==> src/rtl/crc_pkg.sv <==
// Shared definitions for the crc_stream slice: FSM encoding and standard CRC constants.
package crc_pkg;

   typedef enum logic [1:0] {
      StIdle = 2'd0,
      StRun  = 2'd1,
      StDone = 2'd2
   } crc_state_e;

   // CRC-32/POSIX
   localparam logic [31:0] CRC32_POLY    = 32'h04C11DB7;
   localparam logic [31:0] CRC32_XOR_OUT = 32'hFFFFFFFF;
   localparam logic [31:0] CRC32_RESIDUE = 32'hC704DD7B;

   // CRC-16/XMODEM
   localparam logic [15:0] CRC16_POLY    = 16'h1021;
   localparam logic [15:0] CRC16_XOR_OUT = 16'h0000;
   localparam logic [15:0] CRC16_RESIDUE = 16'h0000;

endpackage

==> src/rtl/crc_step.sv <==
// Combinational next-register function: DATA_W unrolled LFSR steps applied to one input beat.
module crc_step
   import crc_pkg::*;
#(
   parameter int unsigned      CRC_W     = 32,
   parameter logic [CRC_W-1:0] POLY      = CRC32_POLY,
   parameter int unsigned      DATA_W    = 8,
   parameter bit               MSB_FIRST = 1'b1
) (
   input  logic [CRC_W-1:0]  i_crc,
   input  logic [DATA_W-1:0] i_data,
   output logic [CRC_W-1:0]  o_crc
);

   logic [CRC_W-1:0] w_acc;
   logic             w_bit;

   always_comb begin
      w_acc = i_crc;
      w_bit = 1'b0;
      for (int i = 0; i < DATA_W; i++) begin
         w_bit = MSB_FIRST ? i_data[DATA_W-1-i] : i_data[i];
         w_acc = {w_acc[CRC_W-2:0], 1'b0} ^ ((w_acc[CRC_W-1] ^ w_bit) ? POLY : '0);
      end
      o_crc = w_acc;
   end

endmodule

==> src/rtl/crc_stream.sv <==
// Beat-wide streaming CRC generator/checker with valid/ready input and held result.
// Optional saturating error counter port err_cnt_o when CRC_STREAM_ERRCNT_EN is defined.
module crc_stream
   import crc_pkg::*;
#(
   parameter int unsigned      CRC_W     = 32,
   parameter logic [CRC_W-1:0] POLY      = CRC32_POLY,
   parameter logic [CRC_W-1:0] INIT      = '0,
   parameter logic [CRC_W-1:0] XOR_OUT   = CRC32_XOR_OUT,
   parameter logic [CRC_W-1:0] RESIDUE   = CRC32_RESIDUE,
   parameter int unsigned      DATA_W    = 8,
   parameter bit               MSB_FIRST = 1'b1
) (
   input  logic              clk_i,
   input  logic              reset_ni,
   input  logic              clear_i,
   input  logic              s_valid_i,
   output logic              s_ready_o,
   input  logic [DATA_W-1:0] s_data_i,
   input  logic              s_last_i,
   output logic              res_valid_o,
   input  logic              res_ack_i,
   output logic [CRC_W-1:0]  crc_o,
   output logic              match_o,
   output logic              busy_o
`ifdef CRC_STREAM_ERRCNT_EN
   ,
   output logic [15:0]       err_cnt_o
`endif
);

   crc_state_e       r_state, w_state_d;
   logic [CRC_W-1:0] r_crc, w_crc_d;
   logic [CRC_W-1:0] r_crc_out, w_crc_out_d;
   logic             r_match, w_match_d;
   logic             r_rdy;
   logic [CRC_W-1:0] w_step_in, w_step_out;
   logic             w_accept;

   // A frame's first beat always starts from INIT, regardless of what the register holds.
   assign w_step_in = (r_state == StIdle) ? INIT : r_crc;

   crc_step #(
      .CRC_W     (CRC_W),
      .POLY      (POLY),
      .DATA_W    (DATA_W),
      .MSB_FIRST (MSB_FIRST)
   ) u_step (
      .i_crc  (w_step_in),
      .i_data (s_data_i),
      .o_crc  (w_step_out)
   );

   assign s_ready_o   = r_rdy & (r_state != StDone);
   assign w_accept    = s_valid_i & s_ready_o;
   assign res_valid_o = (r_state == StDone);
   assign busy_o      = (r_state == StRun);
   assign crc_o       = r_crc_out;
   assign match_o     = r_match;

   always_comb begin
      w_state_d   = r_state;
      w_crc_d     = r_crc;
      w_crc_out_d = r_crc_out;
      w_match_d   = r_match;
      if (clear_i) begin
         w_state_d = StIdle;
         w_crc_d   = INIT;
         w_match_d = 1'b0;
      end else begin
         unique case (r_state)
            StIdle, StRun: begin
               if (w_accept) begin
                  w_crc_d = w_step_out;
                  if (s_last_i) begin
                     w_state_d   = StDone;
                     w_crc_out_d = w_step_out ^ XOR_OUT;
                     w_match_d   = (w_step_out == RESIDUE);
                  end else begin
                     w_state_d = StRun;
                  end
               end
            end
            StDone: begin
               if (res_ack_i) begin
                  w_state_d = StIdle;
                  w_crc_d   = INIT;
                  w_match_d = 1'b0;
               end
            end
            default: w_state_d = StIdle;
         endcase
      end
   end

   always_ff @(posedge clk_i or negedge reset_ni) begin
      if (!reset_ni) begin
         r_state   <= StIdle;
         r_crc     <= INIT;
         r_crc_out <= '0;
         r_match   <= 1'b0;
         r_rdy     <= 1'b0;
      end else begin
         r_state   <= w_state_d;
         r_crc     <= w_crc_d;
         r_crc_out <= w_crc_out_d;
         r_match   <= w_match_d;
         r_rdy     <= 1'b1;
      end
   end

`ifdef CRC_STREAM_ERRCNT_EN
   logic [15:0] r_err_cnt;

   // Counts frames that end without the residue; unaffected by clear_i.
   always_ff @(posedge clk_i or negedge reset_ni) begin
      if (!reset_ni) begin
         r_err_cnt <= 16'd0;
      end else if (!clear_i && w_accept && s_last_i && (w_step_out != RESIDUE)
                   && (r_err_cnt != 16'hFFFF)) begin
         r_err_cnt <= r_err_cnt + 16'd1;
      end
   end

   assign err_cnt_o = r_err_cnt;
`endif

endmodule

==> config.mk <==
export PLATFORM = asap7
export DESIGN_NAME = crc_stream
export DESIGN_NICKNAME = d
export VERILOG_FILES = /design/src/rtl/crc_pkg.sv /design/src/rtl/crc_step.sv /design/src/rtl/crc_stream.sv
export SDC_FILE = /design/constraint.sdc
export NUM_CORES = 1
export LEC_CHECK = 0
export BUFFER_PORTS_ARGS = -buffer_cell BUFx2_ASAP7_75t_R
export CORE_AREA = 0.5 0.5 13 10.7
export CORNER = BC
export CTS_BUF_LIST = BUFx4_ASAP7_75t_R BUFx8_ASAP7_75t_R
export DETAILED_ROUTE_END_ITERATION = 16
export DIE_AREA = 0 0 13.5 11.2
export HOLD_SLACK_MARGIN = 10.0
export PLACE_DENSITY = 0.75
export SLEW_MARGIN = 30
export SYNTH_ARGS = -nofsm -noshare
export SYNTH_HDL_FRONTEND = slang
export SYNTH_SLANG_ARGS = --single-unit
==> constraint.sdc <==
# times in ps, capacitances in fF
create_clock -name clk_i -period 260 [get_ports clk_i]
set_clock_uncertainty 5 [all_clocks]
set_input_delay 26 -clock clk_i [delete_from_list [all_inputs] [get_ports clk_i]]
set_output_delay 26 -clock clk_i [all_outputs]
set_load 0.5 [all_outputs]
Word level (Yosys, flattened, before mapping)
Cells that the tools add are included.
- flip-flop bits (word level): 68
- bits in latches: 0
- RAM bits: 0
- memory bits (read-only): 0
- bits of input ports: 14
- output and inout bits: 36
- word-level logic and storage cells: 62
- memories: 0
- add/sub/neg operators: 0
- multiply operators: 0
- divide/modulo/power cells: 0
- order comparisons: 0
- equal/unequal tests: 7
- shifts and indexed selects: 0
- muxes and demuxes: 23
- bitwise gates (word level): 20
- reduce and logical (&&, ||, !) cells: 7
- operators with widths (operator ; number):
    $xor 32x32->32 ; 8
    $mux 27 ; 8
    $mux 32 ; 4
    $pmux 32 s2 ; 1
    $eq 32x32->1 const B ; 1
    $not 32->32 ; 1
    $mux 2 ; 4
    $reduce_and 4->1 ; 2
    $xor 1x1->1 ; 8
    $ne 3x3->1 const B ; 2
    $mux 1 ; 4
    $pmux 2 s2 ; 1
    $ne 3x2->1 const B ; 1
    $reduce_and 3->1 ; 1
    $reduce_bool 3->1 ; 1
    $and 1x1->1 ; 2
    $eq 2x1->1 const B ; 1
    $eq 2x2->1 const B ; 1
    $logic_not 2->1 ; 1
    $ne 2x2->1 const B ; 1
    $pmux 1 s2 ; 1
    $reduce_and 2->1 ; 1
    $reduce_or 2->1 ; 1
    $not 1->1 ; 1

Logic depth before layout (Yosys ltp)
Gate-level depths: netlist of run 1.
- word-level depth: 31
- gate-level depth with buffers: 10
- gate-level depth less buffers: 8

Cells and area by module
A second synthesis of run 1 with hierarchy kept.
- cell total of the unflattened synthesis: 428
- area, all modules: 61.149 um2
- by module, submodules not included (module ; times used ; cells each ; area each (um2) ; seq. area each (um2)):
    crc_stream ; 1 ; 358 ; 49.893 ; 25.777
    crc_step ; 1 ; 70 ; 11.256 ; 0.000

Worst setup path before layout of run 1
No wires, ideal clock.
- path kind: register to register
- from: register r_state[0]
- to: register r_match (netlist: match_o)
- setup time: 14.7 ps
- arrival time: 244.3 ps
- required time: 240.3 ps
- setup slack: -4.0 ps
- stages on the path, launching flop included: 10
- path buffers: 1
- clock period less this slack: 264.0 ps
- cell sequence: DFFASRHQNx1 > NAND2x1 > BUFx6f > AND2x2 > XNOR2x2 > XNOR2x2 > XNOR2x1 > AND5x1 > AND5x1 > AO22x2
- cells in the longest elaborated chain, start to end: 19
- elaborated cells on any way between the ends: 42
- classes of those cells: eq/ne (7); mux (13); bitwise (18); reduce/logical (4)
- ends and longest elaborated chain (what ; line ; text):
    start, declared ; crc_stream.sv:32 ; crc_state_e r_state, w_state_d;
    start signal, assigned ; crc_stream.sv:98 ; r_state <= StIdle;
    start signal, assigned ; crc_stream.sv:104 ; r_state <= w_state_d;
    $logic_not 2->1 ; crc_stream.sv:41, crc_stream.sv:71 ;
    $mux 32 ; crc_stream.sv:41 ; assign w_step_in = (r_state == StIdle) ? INIT : r_crc;
    $xor 32x32->32 or $xor 1x1->1 (tied branches) ; crc_step.sv:23 ; w_acc = {w_acc[CRC_W-2:0], 1'b0} ^ ((w_acc[CRC_W-1] ^ w_bit) ? POLY : '0);
    $xor 1x1->1 or $mux 27 (tied branches) ; crc_step.sv:23 ;
    $mux 27 or $xor 32x32->32 (tied branches) ; crc_step.sv:23 ;
    $xor 32x32->32 (5 in series) ; crc_step.sv:23 ;
    $xor 32x32->32 or $xor 1x1->1 (tied branches) ; crc_step.sv:23 ;
    $xor 1x1->1 or $mux 27 (tied branches) ; crc_step.sv:23 ;
    $mux 27 or $xor 32x32->32 (tied branches) ; crc_step.sv:23 ;
    $xor 32x32->32 ; crc_step.sv:23 ;
    $eq 32x32->1 ; crc_stream.sv:78 ; w_match_d = (w_step_out == RESIDUE);
    $mux 1 ; crc_stream.sv:75 ; if (s_last_i) begin
    $mux 1 ; crc_stream.sv:73 ; if (w_accept) begin
    $pmux 1 s2 ; crc_stream.sv:71 ; unique case (r_state)
    $mux 1 ; crc_stream.sv:66 ; if (clear_i) begin
    end signal, assigned ; crc_stream.sv:107 ; r_match <= w_match_d;
    end, declared ; crc_stream.sv:35 ; logic r_match, w_match_d;
Several ways; a longest one is shown, not always the timed one. The select of a mux whose other input is x is not followed.
A chain may end at the register's enable or synchronous reset.

Worst setup path in the final report of run 1
Ends and elaborated chain as after synthesis.

==> flow_results.xml, run 1 <==
<?xml version="1.0" encoding="UTF-8"?>
<metrics>
  <group name="layout">
    <metric name="final_core_utilization" unit="%">67.3</metric>
    <metric name="drive_gt1_share" unit="%">47.6</metric>
    <metric name="layout.nets" unit="">645</metric>
    <metric name="synthToLayoutAreaGrowth" unit="%">24.4</metric>
    <metric name="layout_common_cells" unit="">BUFx3, TIEHIx1, DFFASRHQNx1</metric>
    <metric name="register_area" unit="um2">25.8</metric>
    <metric name="multiInputGateArea" unit="um2">37.3</metric>
    <metric name="final_area" unit="um2">83.5</metric>
    <metric name="num_antenna_cells" unit="">0</metric>
    <metric name="layout.cells.most_common" unit="">BUFx3</metric>
    <metric name="fill_cells" unit="">663</metric>
  </group>
  <group name="critical_path">
    <metric name="critPathMaxFanout" unit="">7</metric>
    <metric name="critical_path.slowest_cell" unit="">DFFASRHQNx1</metric>
    <metric name="crit_path_largest_cell_delay" unit="ps">48</metric>
    <metric name="cp-start-kind" unit="">flop</metric>
    <metric name="setup.worst_path.end_class" unit="">flop</metric>
    <metric name="cp_data_arrival_time" unit="ps">298</metric>
    <metric name="worst_path_dominant_cell_family" unit="">simple AND/OR/NAND/NOR gates</metric>
    <metric name="path_cells" unit="">NAND2x1, BUFx6f, BUFx3, AND2x2, XNOR2x2, XNOR2x2, OR3x1, NOR3x1, AND5x1, AO22x2</metric>
    <metric name="critical_path_required_time" unit="ps">289</metric>
    <metric name="timing_worst_setup_path_type" unit="">flop to flop</metric>
    <metric name="worstPathBufferInverterCount" unit="">2</metric>
    <metric name="critical-path-top-cell-by-count" unit="">XNOR2x2</metric>
  </group>
  <group name="logic_synthesis">
    <metric name="ys_seq_elements" unit="">68</metric>
    <metric name="netlist_area" unit="um2">67.1</metric>
    <metric name="leading_cell_types_by_total_area_after_synthesis" unit="">DFFASRHQNx1, XNOR2x2, XOR2x2, AO21x1, OAI22x1</metric>
    <metric name="area_leader_netlist" unit="">DFFASRHQNx1</metric>
    <metric name="synth_cells" unit="">439</metric>
    <metric name="yosysSeqAreaShare" unit="%">38.4</metric>
    <metric name="ys_types" unit="">38</metric>
    <metric name="synth_flop_cell" unit="">DFFASRHQNx1</metric>
    <metric name="syn_avg_cell_area" unit="um2">0.153</metric>
    <metric name="yosys_warning_count" unit="">1</metric>
    <metric name="synth_largest_type_area_fraction" unit="%">38.4</metric>
    <metric name="ys_async_sr_fraction" unit="%">100</metric>
  </group>
  <group name="grt">
    <metric name="overflow" unit="">0</metric>
    <metric name="grt_pass1_vias" unit="">4413</metric>
    <metric name="wire_length_of_the_first_global_routing_pass" unit="um">2230</metric>
    <metric name="groute.usage.overall" unit="%">12.2</metric>
    <metric name="grt_max_degree" unit="">69</metric>
  </group>
  <group name="cts">
    <metric name="max-clock-path-buffers" unit="">2</metric>
    <metric name="cts_sinks" unit="">68</metric>
    <metric name="clk-insertion-delay-late" unit="ps">48</metric>
    <metric name="cts_htree_levels" unit="">3</metric>
    <metric name="numCtsBuffers" unit="">9</metric>
    <metric name="clock_tree_from_tritoncts" unit="">done</metric>
    <metric name="clk_pin_slew_worst_paths" unit="ps">16</metric>
    <metric name="cts.root.buffer_cell" unit="">BUFx4</metric>
  </group>
  <group name="power">
    <metric name="static_leakage" unit="uW">0.0483</metric>
    <metric name="power-per-cell-area" unit="mW/mm2">17300</metric>
    <metric name="sw_frac_of_total" unit="%">34.7</metric>
    <metric name="seq_pwr_share" unit="%">31.1</metric>
    <metric name="fin_total_pwr" unit="uW">1440</metric>
    <metric name="power_frac_comb" unit="%">50.8</metric>
    <metric name="clock_power_share" unit="%">18.0</metric>
    <metric name="internal-power" unit="uW">944</metric>
    <metric name="netSwitchingPower" unit="uW">501</metric>
    <metric name="maximum_resistive_drop_on_vdd" unit="uV">3810</metric>
  </group>
  <group name="timing">
    <metric name="timing.slew.headroom" unit="%">40.1</metric>
    <metric name="grt_setup_unrepaired" unit="">yes</metric>
    <metric name="hold_viol_final" unit="">0</metric>
    <metric name="finalCritPeriodShare" unit="%">103</metric>
    <metric name="timing.fmax" unit="MHz">3720</metric>
    <metric name="post-route-min-period" unit="ps">269</metric>
    <metric name="least_margin_pin_slew" unit="ps">192</metric>
    <metric name="setup_violations" unit="">1</metric>
    <metric name="post-route-worst-setup-slack" unit="ps">-8.87</metric>
    <metric name="finalHoldWorstSlack" unit="ps">13.6</metric>
    <metric name="slew_violations" unit="">0</metric>
  </group>
  <group name="placement">
    <metric name="post_dp_cell_area" unit="um2">80.2</metric>
    <metric name="place_hpwl" unit="um">1110</metric>
    <metric name="finalWeightedCongestion" unit="">0.629</metric>
    <metric name="io_port_bufs" unit="">49</metric>
  </group>
  <group name="routing">
    <metric name="vias" unit="">4792</metric>
    <metric name="drt-total-wl" unit="um">1430</metric>
    <metric name="remaining_drc_errors" unit="">0</metric>
    <metric name="wl_per_cell" unit="um">2.02</metric>
    <metric name="detailedRoute.firstIterationViolations" unit="">75</metric>
    <metric name="length_of_the_first_detailed_routing_pass_in_iterations" unit="">4</metric>
    <metric name="vias_per_cell" unit="">6.75</metric>
    <metric name="drtAntennaViolNets" unit="">0</metric>
  </group>
  <group name="worst_hold_path">
    <metric name="timing.hold.worst.class" unit="">input pin to flop</metric>
  </group>
  <group name="run_status">
    <metric name="violations" unit="">negative setup slack</metric>
    <metric name="status" unit="">finished with violations</metric>
  </group>
  <group name="die">
    <metric name="die_w" unit="um">13.5</metric>
    <metric name="die-height" unit="um">11.2</metric>
    <metric name="floorplan.die_area" unit="um2">151</metric>
    <metric name="floorplan.initialDensity" unit="%">54.1</metric>
    <metric name="num_rows" unit="">37</metric>
    <metric name="io_pins" unit="">50</metric>
    <metric name="core-area" unit="um2">124</metric>
  </group>
  <group name="run">
    <metric name="cap_viol_max_count" unit="">0</metric>
  </group>
</metrics>
==> layer usage <==
| layer | track usage, % | up-vias | wire (um) |
|---|---|---|---|
| M1 | - | 1746 | - |
| M2 | 30.7 | 2679 | 561 |
| M3 | 23.0 | 328 | 670 |
| M4 | 3.52 | 39 | 168 |
| M5 | 2.79 | 0 | 33 |
| M6 | 0 | 0 | 0 |
| M7 | 0 | - | 0 |
==> Yosys cell counts, types with 2 or more instances <==
| library cell | instances |
|---|---|
| NOR3x1 | 2 |
| OR4x1 | 2 |
| XOR2x1 | 3 |
| NAND3x1 | 4 |
| BUFx3 | 3 |
| DFFASRHQNx1 | 68 |
| XNOR2x2 | 57 |
| NOR2x1 | 10 |
| INVx1 | 42 |
| BUFx6f | 5 |
| AND3x1 | 8 |
| AND2x2 | 27 |
| BUFx2 | 18 |
| XOR2x2 | 30 |
| AND5x1 | 3 |
| NAND2x1 | 13 |
| AOI21x1 | 4 |
| OAI21x1 | 7 |
| AO21x1 | 50 |
| AO221x1 | 2 |
| OR3x1 | 7 |
| NAND2x2 | 3 |
| OAI22x1 | 30 |
| XNOR2x1 | 5 |
| OR2x2 | 7 |
| OA21x2 | 17 |
==> power groups by stage <==
stage / registers [uW] / logic, uW / clock network (uW)
6_report: 450 / 735 / 260
4_1_cts: 450 / 729 / 263
3_5_place_dp: 458 / 719 / 0
2_1_floorplan: 453 / 512 / 0
3_3_place_gp: 458 / 713 / 0
5_1_grt: 453 / 763 / 275
==> timing repair <==
item / 4_1_cts / 5_1_grt
resized for setup: 1 / 1
hold endpoints to repair: 5 / 1
setup endpoints to repair: 1 / 6
setup buffers: 6 / 2
gates cloned: 1 / 0
hold buffers: 10 / 1
pin swaps: 6 / 6
==> kinds of logic after synthesis <==
group                     Yosys count  synth area share (%)
buffers and inverters              69                  6.34
xor gates and xnor gates           95                  22.9
DFF                                68                  38.4
and+or+nand+nor                    92                  13.4
AOI/OAI and AO/OA                 114                  18.9
other                               1                0.0652
==> final timing paths <==
kind                            cells after the start         to  slack, ps       start
worst max-delay path                               10    match_o         -9  r_state[0]
min in group asynchronous                           3  crc_o[30]         16    reset_ni
worst max register to register                     10    match_o         -9  r_state[0]
max in group asynchronous                           3  crc_o[26]        181    reset_ni
worst min register to register                      1  r_crc[19]         35   r_crc[19]
worst min-delay path                                4  r_crc[31]         14     clear_i
==> sequential cells by signal (all words and copies together) (netlist names) <==
| register | cells |
|---|---|
| r_rdy | 1 |
| r_crc | 32 |
| match_o | 1 |
| crc_o | 32 |
| r_state | 2 |
==> layout make-up <==
| type | count | area share (%) |
|---|---|---|
| Multi-Input combinational cell | 301 | 44.6 |
| Timing Repair Buffer | 140 | 14.2 |
| Clock inverter | 6 | 0.541 |
| Sequential cell | 68 | 30.9 |
| Tap cell | 74 | 2.59 |
| Tie cell | 69 | 3.62 |
| Inverter | 42 | 2.20 |
| Clock buffer | 10 | 1.31 |
==> metrics by stage <==
step / cells / worst slack, ps / setup TNS (ps)
6_report: 710 / -8.87 / -8.87
3_3_place_gp: 674 / -3.64 / -3.64
5_1_grt: 710 / -11.4 / -25.2
4_1_cts: 707 / -6.17 / -6.17
3_5_place_dp: 674 / -5.14 / -5.14
2_1_floorplan: 507 / -2.30 / -2.30
==> tightest hold or removal path, delay by kind of cell <==
kind,cells,cell delay (ps)
buffers and inverters,2,27
AO/OA/AOI/OAI,2,25
Power figures use the tool's default switching activity.
==> inputs of run 2 (changes only) <==
--- a/config.mk
+++ b/config.mk
@@ -12,6 +12,7 @@
 export DETAILED_ROUTE_END_ITERATION = 16
 export DIE_AREA = 0 0 13.5 11.2
 export HOLD_SLACK_MARGIN = 10.0
+export MAX_ROUTING_LAYER = M5
 export PLACE_DENSITY = 0.75
 export SLEW_MARGIN = 30
 export SYNTH_ARGS = -nofsm -noshare
==> flow_results.xml, run 2 (synthesized netlist as in run 1, its figures left out) <==
<?xml version="1.0" encoding="UTF-8"?>
<metrics>
  <group name="run_status">
    <metric name="status" unit="">finished with violations</metric>
    <metric name="violations" unit="">negative setup slack</metric>
  </group>
  <group name="layout">
    <metric name="layout.nets" unit="">650</metric>
    <metric name="layout_common_cells" unit="">BUFx3, TIEHIx1, DFFASRHQNx1</metric>
    <metric name="synthToLayoutAreaGrowth" unit="%">25.1</metric>
    <metric name="fill_cells" unit="">615</metric>
    <metric name="drive_gt1_share" unit="%">48.0</metric>
    <metric name="final_core_utilization" unit="%">67.7</metric>
    <metric name="fin_cells" unit="">715</metric>
    <metric name="layout.cells.most_common" unit="">BUFx3</metric>
    <metric name="num_antenna_cells" unit="">0</metric>
  </group>
  <group name="cts">
    <metric name="clk_pin_slew_worst_paths" unit="ps">18</metric>
    <metric name="clock_tree_from_tritoncts" unit="">done</metric>
    <metric name="numCtsBuffers" unit="">9</metric>
    <metric name="cts_sinks" unit="">68</metric>
    <metric name="cts.root.buffer_cell" unit="">BUFx4</metric>
    <metric name="clk-insertion-delay-late" unit="ps">48</metric>
    <metric name="cts_htree_levels" unit="">3</metric>
    <metric name="max-clock-path-buffers" unit="">2</metric>
  </group>
  <group name="critical_path">
    <metric name="r2r_setup_slack" unit="ps">-7</metric>
    <metric name="critical_path_required_time" unit="ps">289</metric>
    <metric name="startpoint" unit="">r_state[0]</metric>
    <metric name="timing_worst_setup_path_type" unit="">flop to flop</metric>
    <metric name="crit_path_largest_cell_delay" unit="ps">48</metric>
    <metric name="path_cells" unit="">NAND2x1, BUFx6f, AND2x4, XNOR2x2, BUFx6f, AO21x1, OR3x1, AOI221x1, AND5x1, AO22x2</metric>
    <metric name="setup.worst_path.end_class" unit="">flop</metric>
    <metric name="critPathMaxFanout" unit="">8</metric>
    <metric name="rr_startpoint" unit="">r_state[0]</metric>
    <metric name="critical_path.slowest_cell" unit="">DFFASRHQNx1</metric>
    <metric name="cp-start-kind" unit="">flop</metric>
    <metric name="cp_data_arrival_time" unit="ps">296</metric>
    <metric name="critical-path-top-cell-by-count" unit="">BUFx6f</metric>
  </group>
  <group name="timing">
    <metric name="slew_violations" unit="">0</metric>
    <metric name="finalCritPeriodShare" unit="%">103</metric>
    <metric name="post-route-worst-setup-slack" unit="ps">-6.84</metric>
    <metric name="setup_violations" unit="">1</metric>
    <metric name="finalHoldWorstSlack" unit="ps">14.5</metric>
    <metric name="timing.fmax" unit="MHz">3750</metric>
    <metric name="hold_viol_final" unit="">0</metric>
    <metric name="timing.slew.headroom" unit="%">43.4</metric>
    <metric name="grt_setup_unrepaired" unit="">yes</metric>
    <metric name="sum_of_negative_setup_slack" unit="ps">-6.84</metric>
    <metric name="least_margin_pin_slew" unit="ps">181</metric>
    <metric name="post-route-min-period" unit="ps">267</metric>
  </group>
  <group name="routing">
    <metric name="vias_per_cell" unit="">6.71</metric>
    <metric name="wirelength_m2" unit="um">569</metric>
    <metric name="detailedRoute.firstIterationViolations" unit="">91</metric>
    <metric name="wl_per_cell" unit="um">2.00</metric>
    <metric name="m3WireLength" unit="um">689</metric>
    <metric name="drtAntennaViolNets" unit="">0</metric>
    <metric name="length_of_the_first_detailed_routing_pass_in_iterations" unit="">3</metric>
    <metric name="vias" unit="">4800</metric>
    <metric name="remaining_drc_errors" unit="">0</metric>
    <metric name="drt-total-wl" unit="um">1430</metric>
    <metric name="dr_wl_m4" unit="um">146</metric>
  </group>
  <group name="placement">
    <metric name="finalWeightedCongestion" unit="">0.663</metric>
    <metric name="pre_cts_ws" unit="ps">-4.59</metric>
    <metric name="place_hpwl" unit="um">1100</metric>
    <metric name="numPlacedInstances" unit="">674</metric>
    <metric name="io_port_bufs" unit="">49</metric>
  </group>
  <group name="power">
    <metric name="clock_power_share" unit="%">17.7</metric>
    <metric name="sw_frac_of_total" unit="%">34.8</metric>
    <metric name="seq_pwr_share" unit="%">31.2</metric>
    <metric name="power_frac_comb" unit="%">51.2</metric>
    <metric name="power-per-cell-area" unit="mW/mm2">17200</metric>
    <metric name="netSwitchingPower" unit="uW">502</metric>
    <metric name="internal-power" unit="uW">940</metric>
    <metric name="static_leakage" unit="uW">0.0490</metric>
    <metric name="maximum_resistive_drop_on_vdd" unit="uV">4290</metric>
  </group>
  <group name="die">
    <metric name="floorplan.die_area" unit="um2">151</metric>
    <metric name="core-area" unit="um2">124</metric>
    <metric name="num_rows" unit="">37</metric>
    <metric name="floorplan.initialDensity" unit="%">54.1</metric>
    <metric name="die-height" unit="um">11.2</metric>
    <metric name="die_w" unit="um">13.5</metric>
    <metric name="io_pins" unit="">50</metric>
  </group>
  <group name="worst_hold_path">
    <metric name="holdCritStartpoint" unit="">s_data_i[0]</metric>
    <metric name="timing.hold.worst.class" unit="">input pin to flop</metric>
  </group>
  <group name="grt">
    <metric name="overflow" unit="">0</metric>
    <metric name="grt_pass1_vias" unit="">4179</metric>
    <metric name="grt_max_degree" unit="">69</metric>
    <metric name="groute.usage.overall" unit="%">15.6</metric>
    <metric name="wire_length_of_the_first_global_routing_pass" unit="um">2200</metric>
  </group>
  <group name="run">
    <metric name="cap_viol_max_count" unit="">0</metric>
  </group>
</metrics>
[run 2: cell types whose count changed in the layout (fill, tap and decap cells not counted)]
cell | before | now
AND2x2 | 25 | 24
BUFx2 | 61 | 62
BUFx6f | 9 | 7
BUFx3 | 70 | 75
BUFx8 | 1 | 0
BUFx4 | 9 | 10
AND2x4 | 3 | 4
INVx3 | 2 | 3
BUFx12f | 0 | 1
INVx2 | 2 | 1
[run 2: through the flow]
step                cell area (um2)  power [uW]
detailed placement             80.1        1180
floorplan                      70.1         965
global route                   84.0        1490
finish                         84.0        1440
global placement               80.1        1170
CTS                            82.7        1430
[run 2: area by class of cell]
| cell class | count | area, um2 | area share, % |
|---|---|---|---|
| clock inverter | 6 | 0.467 | 0.556 |
| sequential | 68 | 25.8 | 30.7 |
| timing repair buffer | 145 | 12.4 | 14.7 |
| inverter | 42 | 1.84 | 2.19 |
| clock buffer | 10 | 1.02 | 1.22 |
| tie | 69 | 3.02 | 3.59 |
| tap | 74 | 2.16 | 2.57 |
| multi-input combinational | 301 | 37.3 | 44.4 |
[run 2: final timing paths]
| check | endpoint | cells past startpoint |
|---|---|---|
| max | match_o | 10 |
| min | r_crc[22] | 4 |
| max reg2reg | match_o | 10 |
| min reg2reg | r_crc[18] | 1 |
| max in group asynchronous | crc_o[26] | 3 |
| min in group asynchronous | crc_o[25] | 3 |
[run 2: metal layers]
metal	part of all wire (%)	global-route usage (%)
M4	10	2.96
M7	0	-
M3	48	23.2
M2	40	30.2
M5	1.7	2.45
M6	0	-
[run 2: power by group through the flow]
| stage | Combinational, uW | Clock, uW | Sequential, uW |
|---|---|---|---|
| floorplan | 512 | 0 | 453 |
| global placement | 713 | 0 | 457 |
| detailed placement | 719 | 0 | 458 |
| CTS | 726 | 259 | 449 |
| global route | 765 | 271 | 453 |
| finish | 738 | 255 | 449 |
[run 2: worst max-delay path: cells and delay by family, from the launching register on]
kind                      cells  cell delay [ps]
buffers and inverters         2               36
DFF                           1               48
xor gates and xnor gates      1               30
AOI/OAI and AO/OA             3               45
and+or+nand+nor               4               86
[run 2: timing repair]
item	CTS	global route
gates cloned	0	1
setup buffers	3	9
hold endpoints to repair	5	5
resized for setup	1	3
setup endpoints to repair	1	7
pin swaps	2	25
hold buffers	10	2
==> inputs of run 3 (changes only) <==
--- a/config.mk
+++ b/config.mk
@@ -6,15 +6,17 @@
 export NUM_CORES = 1
 export LEC_CHECK = 0
 export BUFFER_PORTS_ARGS = -buffer_cell BUFx2_ASAP7_75t_R
-export CORE_AREA = 0.5 0.5 13 10.7
+export CORE_AREA = 1 1 12.9 10.8
 export CORNER = BC
 export CTS_BUF_LIST = BUFx4_ASAP7_75t_R BUFx8_ASAP7_75t_R
 export DETAILED_ROUTE_END_ITERATION = 16
-export DIE_AREA = 0 0 13.5 11.2
+export DIE_AREA = 0 0 13.9 11.8
 export HOLD_SLACK_MARGIN = 10.0
 export MAX_ROUTING_LAYER = M5
 export PLACE_DENSITY = 0.75
 export SLEW_MARGIN = 30
 export SYNTH_ARGS = -nofsm -noshare
 export SYNTH_HDL_FRONTEND = slang
+export SYNTH_HIERARCHICAL = 1
+export SYNTH_MINIMUM_KEEP_SIZE = 0
 export SYNTH_SLANG_ARGS = --single-unit
==> flow_results.xml, run 3 <==
<?xml version="1.0" encoding="UTF-8"?>
<metrics>
  <group name="routing">
    <metric name="drtAntennaViolNets" unit="">0</metric>
    <metric name="length_of_the_first_detailed_routing_pass_in_iterations" unit="">3</metric>
    <metric name="detailedRoute.firstIterationViolations" unit="">110</metric>
    <metric name="drt-total-wl" unit="um">1240</metric>
    <metric name="wl_per_cell" unit="um">1.83</metric>
    <metric name="vias_per_cell" unit="">6.36</metric>
    <metric name="remaining_drc_errors" unit="">0</metric>
    <metric name="vias" unit="">4296</metric>
  </group>
  <group name="logic_synthesis">
    <metric name="ys_async_sr_fraction" unit="%">100</metric>
    <metric name="leading_cell_types_by_total_area_after_synthesis" unit="">DFFASRHQNx1, XNOR2x2, AND4x1, INVx1, OA21x2</metric>
    <metric name="synth_largest_type_area_fraction" unit="%">42.2</metric>
    <metric name="ys_seq_elements" unit="">68</metric>
    <metric name="netlist_area" unit="um2">61.1</metric>
    <metric name="area_leader_netlist" unit="">DFFASRHQNx1</metric>
    <metric name="synth_most_common_cell" unit="">INVx1</metric>
    <metric name="yosysSeqAreaShare" unit="%">42.2</metric>
    <metric name="synth_flop_cell" unit="">DFFASRHQNx1</metric>
    <metric name="post_synth_most_frequent_cells" unit="">INVx1, DFFASRHQNx1, XNOR2x2</metric>
    <metric name="syn_avg_cell_area" unit="um2">0.143</metric>
    <metric name="synth_cells" unit="">428</metric>
    <metric name="ys_types" unit="">27</metric>
    <metric name="yosys_warning_count" unit="">33</metric>
  </group>
  <group name="grt">
    <metric name="grt_max_degree" unit="">69</metric>
    <metric name="groute.usage.overall" unit="%">12.7</metric>
    <metric name="grt_pass1_vias" unit="">4045</metric>
    <metric name="wire_length_of_the_first_global_routing_pass" unit="um">2020</metric>
    <metric name="overflow" unit="">0</metric>
  </group>
  <group name="timing">
    <metric name="hold_viol_final" unit="">0</metric>
    <metric name="finalCritPeriodShare" unit="%">121</metric>
    <metric name="grt_setup_unrepaired" unit="">yes</metric>
    <metric name="setup_violations" unit="">34</metric>
    <metric name="timing.slew.headroom" unit="%">48.2</metric>
    <metric name="slew_violations" unit="">0</metric>
    <metric name="post-route-worst-setup-slack" unit="ps">-55.9</metric>
    <metric name="least_margin_pin_slew" unit="ps">166</metric>
    <metric name="post-route-min-period" unit="ps">316</metric>
    <metric name="timing.fmax" unit="MHz">3170</metric>
  </group>
  <group name="die">
    <metric name="floorplan.die_area" unit="um2">164</metric>
    <metric name="floorplan.initialDensity" unit="%">53.2</metric>
    <metric name="core-area" unit="um2">115</metric>
    <metric name="io_pins" unit="">50</metric>
    <metric name="num_rows" unit="">36</metric>
    <metric name="die-height" unit="um">11.8</metric>
    <metric name="die_w" unit="um">13.9</metric>
  </group>
  <group name="power">
    <metric name="seq_pwr_share" unit="%">32.7</metric>
    <metric name="maximum_resistive_drop_on_vdd" unit="uV">4410</metric>
    <metric name="fin_total_pwr" unit="uW">1400</metric>
    <metric name="internal-power" unit="uW">941</metric>
    <metric name="netSwitchingPower" unit="uW">457</metric>
    <metric name="sw_frac_of_total" unit="%">32.7</metric>
    <metric name="static_leakage" unit="uW">0.0410</metric>
    <metric name="clock_power_share" unit="%">18.9</metric>
    <metric name="power_frac_comb" unit="%">48.5</metric>
    <metric name="power-per-cell-area" unit="mW/mm2">18600</metric>
  </group>
  <group name="run_status">
    <metric name="violations" unit="">negative setup slack</metric>
    <metric name="status" unit="">finished with violations</metric>
  </group>
  <group name="layout">
    <metric name="drive_gt1_share" unit="%">39.2</metric>
    <metric name="layout.cells.most_common" unit="">INVx1</metric>
    <metric name="fill_cells" unit="">585</metric>
    <metric name="num_antenna_cells" unit="">0</metric>
    <metric name="layout_common_cells" unit="">INVx1, TIEHIx1, DFFASRHQNx1</metric>
    <metric name="synthToLayoutAreaGrowth" unit="%">23.0</metric>
    <metric name="layout.nets" unit="">615</metric>
    <metric name="final_area" unit="um2">75.2</metric>
  </group>
  <group name="critical_path">
    <metric name="rr_worst_depth" unit="">11</metric>
    <metric name="cp-start-kind" unit="">flop</metric>
    <metric name="cp_data_arrival_time" unit="ps">345</metric>
    <metric name="reg2reg_to" unit="">match_o</metric>
    <metric name="r2r_setup_slack" unit="ps">-56</metric>
    <metric name="critPathMaxFanout" unit="">10</metric>
    <metric name="critical_path.slowest_cell" unit="">DFFASRHQNx1</metric>
    <metric name="setup.worst_path.end_class" unit="">flop</metric>
    <metric name="rr_startpoint" unit="">r_state[1]</metric>
    <metric name="critical_path_required_time" unit="ps">289</metric>
    <metric name="timing_worst_setup_path_type" unit="">flop to flop</metric>
    <metric name="crit_path_largest_cell_delay" unit="ps">47</metric>
    <metric name="path_cells" unit="">AND2x6, NOR2x2, XNOR2x2, XNOR2x1, XNOR2x2, XOR2x2, XNOR2x1, OR4x1, NOR2x1, AND5x1, AO31x2</metric>
  </group>
  <group name="cts">
    <metric name="clock_tree_from_tritoncts" unit="">done</metric>
    <metric name="clk_pin_slew_worst_paths" unit="ps">15</metric>
    <metric name="clk-insertion-delay-late" unit="ps">46</metric>
    <metric name="cts.root.buffer_cell" unit="">BUFx4</metric>
    <metric name="max-clock-path-buffers" unit="">2</metric>
    <metric name="numCtsBuffers" unit="">9</metric>
    <metric name="cts_htree_levels" unit="">3</metric>
    <metric name="cts_sinks" unit="">68</metric>
  </group>
  <group name="placement">
    <metric name="place_hpwl" unit="um">923</metric>
    <metric name="io_port_bufs" unit="">49</metric>
    <metric name="post_dp_cell_area" unit="um2">72.8</metric>
    <metric name="finalWeightedCongestion" unit="">0.618</metric>
  </group>
  <group name="run">
    <metric name="cap_viol_max_count" unit="">0</metric>
  </group>
  <group name="worst_hold_path">
    <metric name="timing.hold.worst.class" unit="">input pin to async pin</metric>
  </group>
</metrics>
-- run 3: stage by stage --
stage | instances | setup slack, ps | utilization (%) | hold WS, ps | setup TNS, ps
global route | 676 | -61.6 | 65.4 | 10.9 | -690
CTS | 676 | -52.8 | 65.3 | 11.1 | -433
finish | 676 | -55.9 | 65.4 | 5.94 | -511
global placement | 654 | -44.4 | 63.4 | 43.3 | -257
floorplan | 496 | -82.4 | - | 4.10 | -552
detailed placement | 654 | -51.8 | 63.4 | 43.8 | -383
-- run 3: power by group through the flow --
stage                     Clock, uW  Combinational, uW  Sequential [uW]
after floorplan                   0                429              460
after global placement            0                663              463
after detailed placement          0                668              464
after CTS                       265                674              456
after global routing            277                705              460
final                           264                678              456
-- run 3: repair_timing --
action	4_1_cts	5_1_grt
endpoints found under the setup margin	33	38
setup buffers	1	0
pin swaps	0	2
gates resized for setup	2	3
hold endpoints to repair	70	0
hold buffers	7	0
-- run 3: area by class of cell --
class,count,area [um2],area share [%]
Tap cell,72,2.10,2.79
Clock inverter,2,0.131,0.174
Inverter,78,3.44,4.58
Sequential cell,68,25.8,34.3
Timing Repair Buffer,117,9.65,12.8
Multi-Input combinational cell,258,29.7,39.5
Clock buffer,12,1.37,1.82
Tie cell,69,3.02,4.01
-- run 3: cells by family after synthesis --
group           count (synthesis)  synth area share (%)
flops                          68                  42.2
other cells                     1                0.0715
simple gates                  119                  18.5
xor+xnor                       69                  18.3
compound gates                 70                  11.3
buf+inv                       101                  9.61
-- run 3: layer usage --
| layer | vias up | wire, um | GRT usage (%) |
|---|---|---|---|
| M1 | 1609 | - | - |
| M2 | 2373 | 471 | 22.7 |
| M3 | 266 | 606 | 19.5 |
| M4 | 48 | 114 | 2.53 |
| M5 | 0 | 45 | 3.06 |
| M6 | 0 | 0 | - |
| M7 | - | 0 | - |
-- run 3: worst max-delay path, delay by kind of cell (launching register included) --
family	cells	cell delay (ps)
flip-flops	1	47
AND/OR/NAND/NOR	5	107
XOR/XNOR	5	123
AO/OA/AOI/OAI	1	17
-- run 3: worst max-delay path by stage --
stage	startpoint	endpoint	slack, ps	depth (start not counted)
floorplan	r_state[1]	match_o	-82	13
global placement	r_state[0]	match_o	-44	11
detailed placement	r_state[1]	match_o	-52	11
CTS	r_state[1]	match_o	-53	11
global route	r_state[1]	match_o	-62	11
finish	r_state[1]	match_o	-56	11
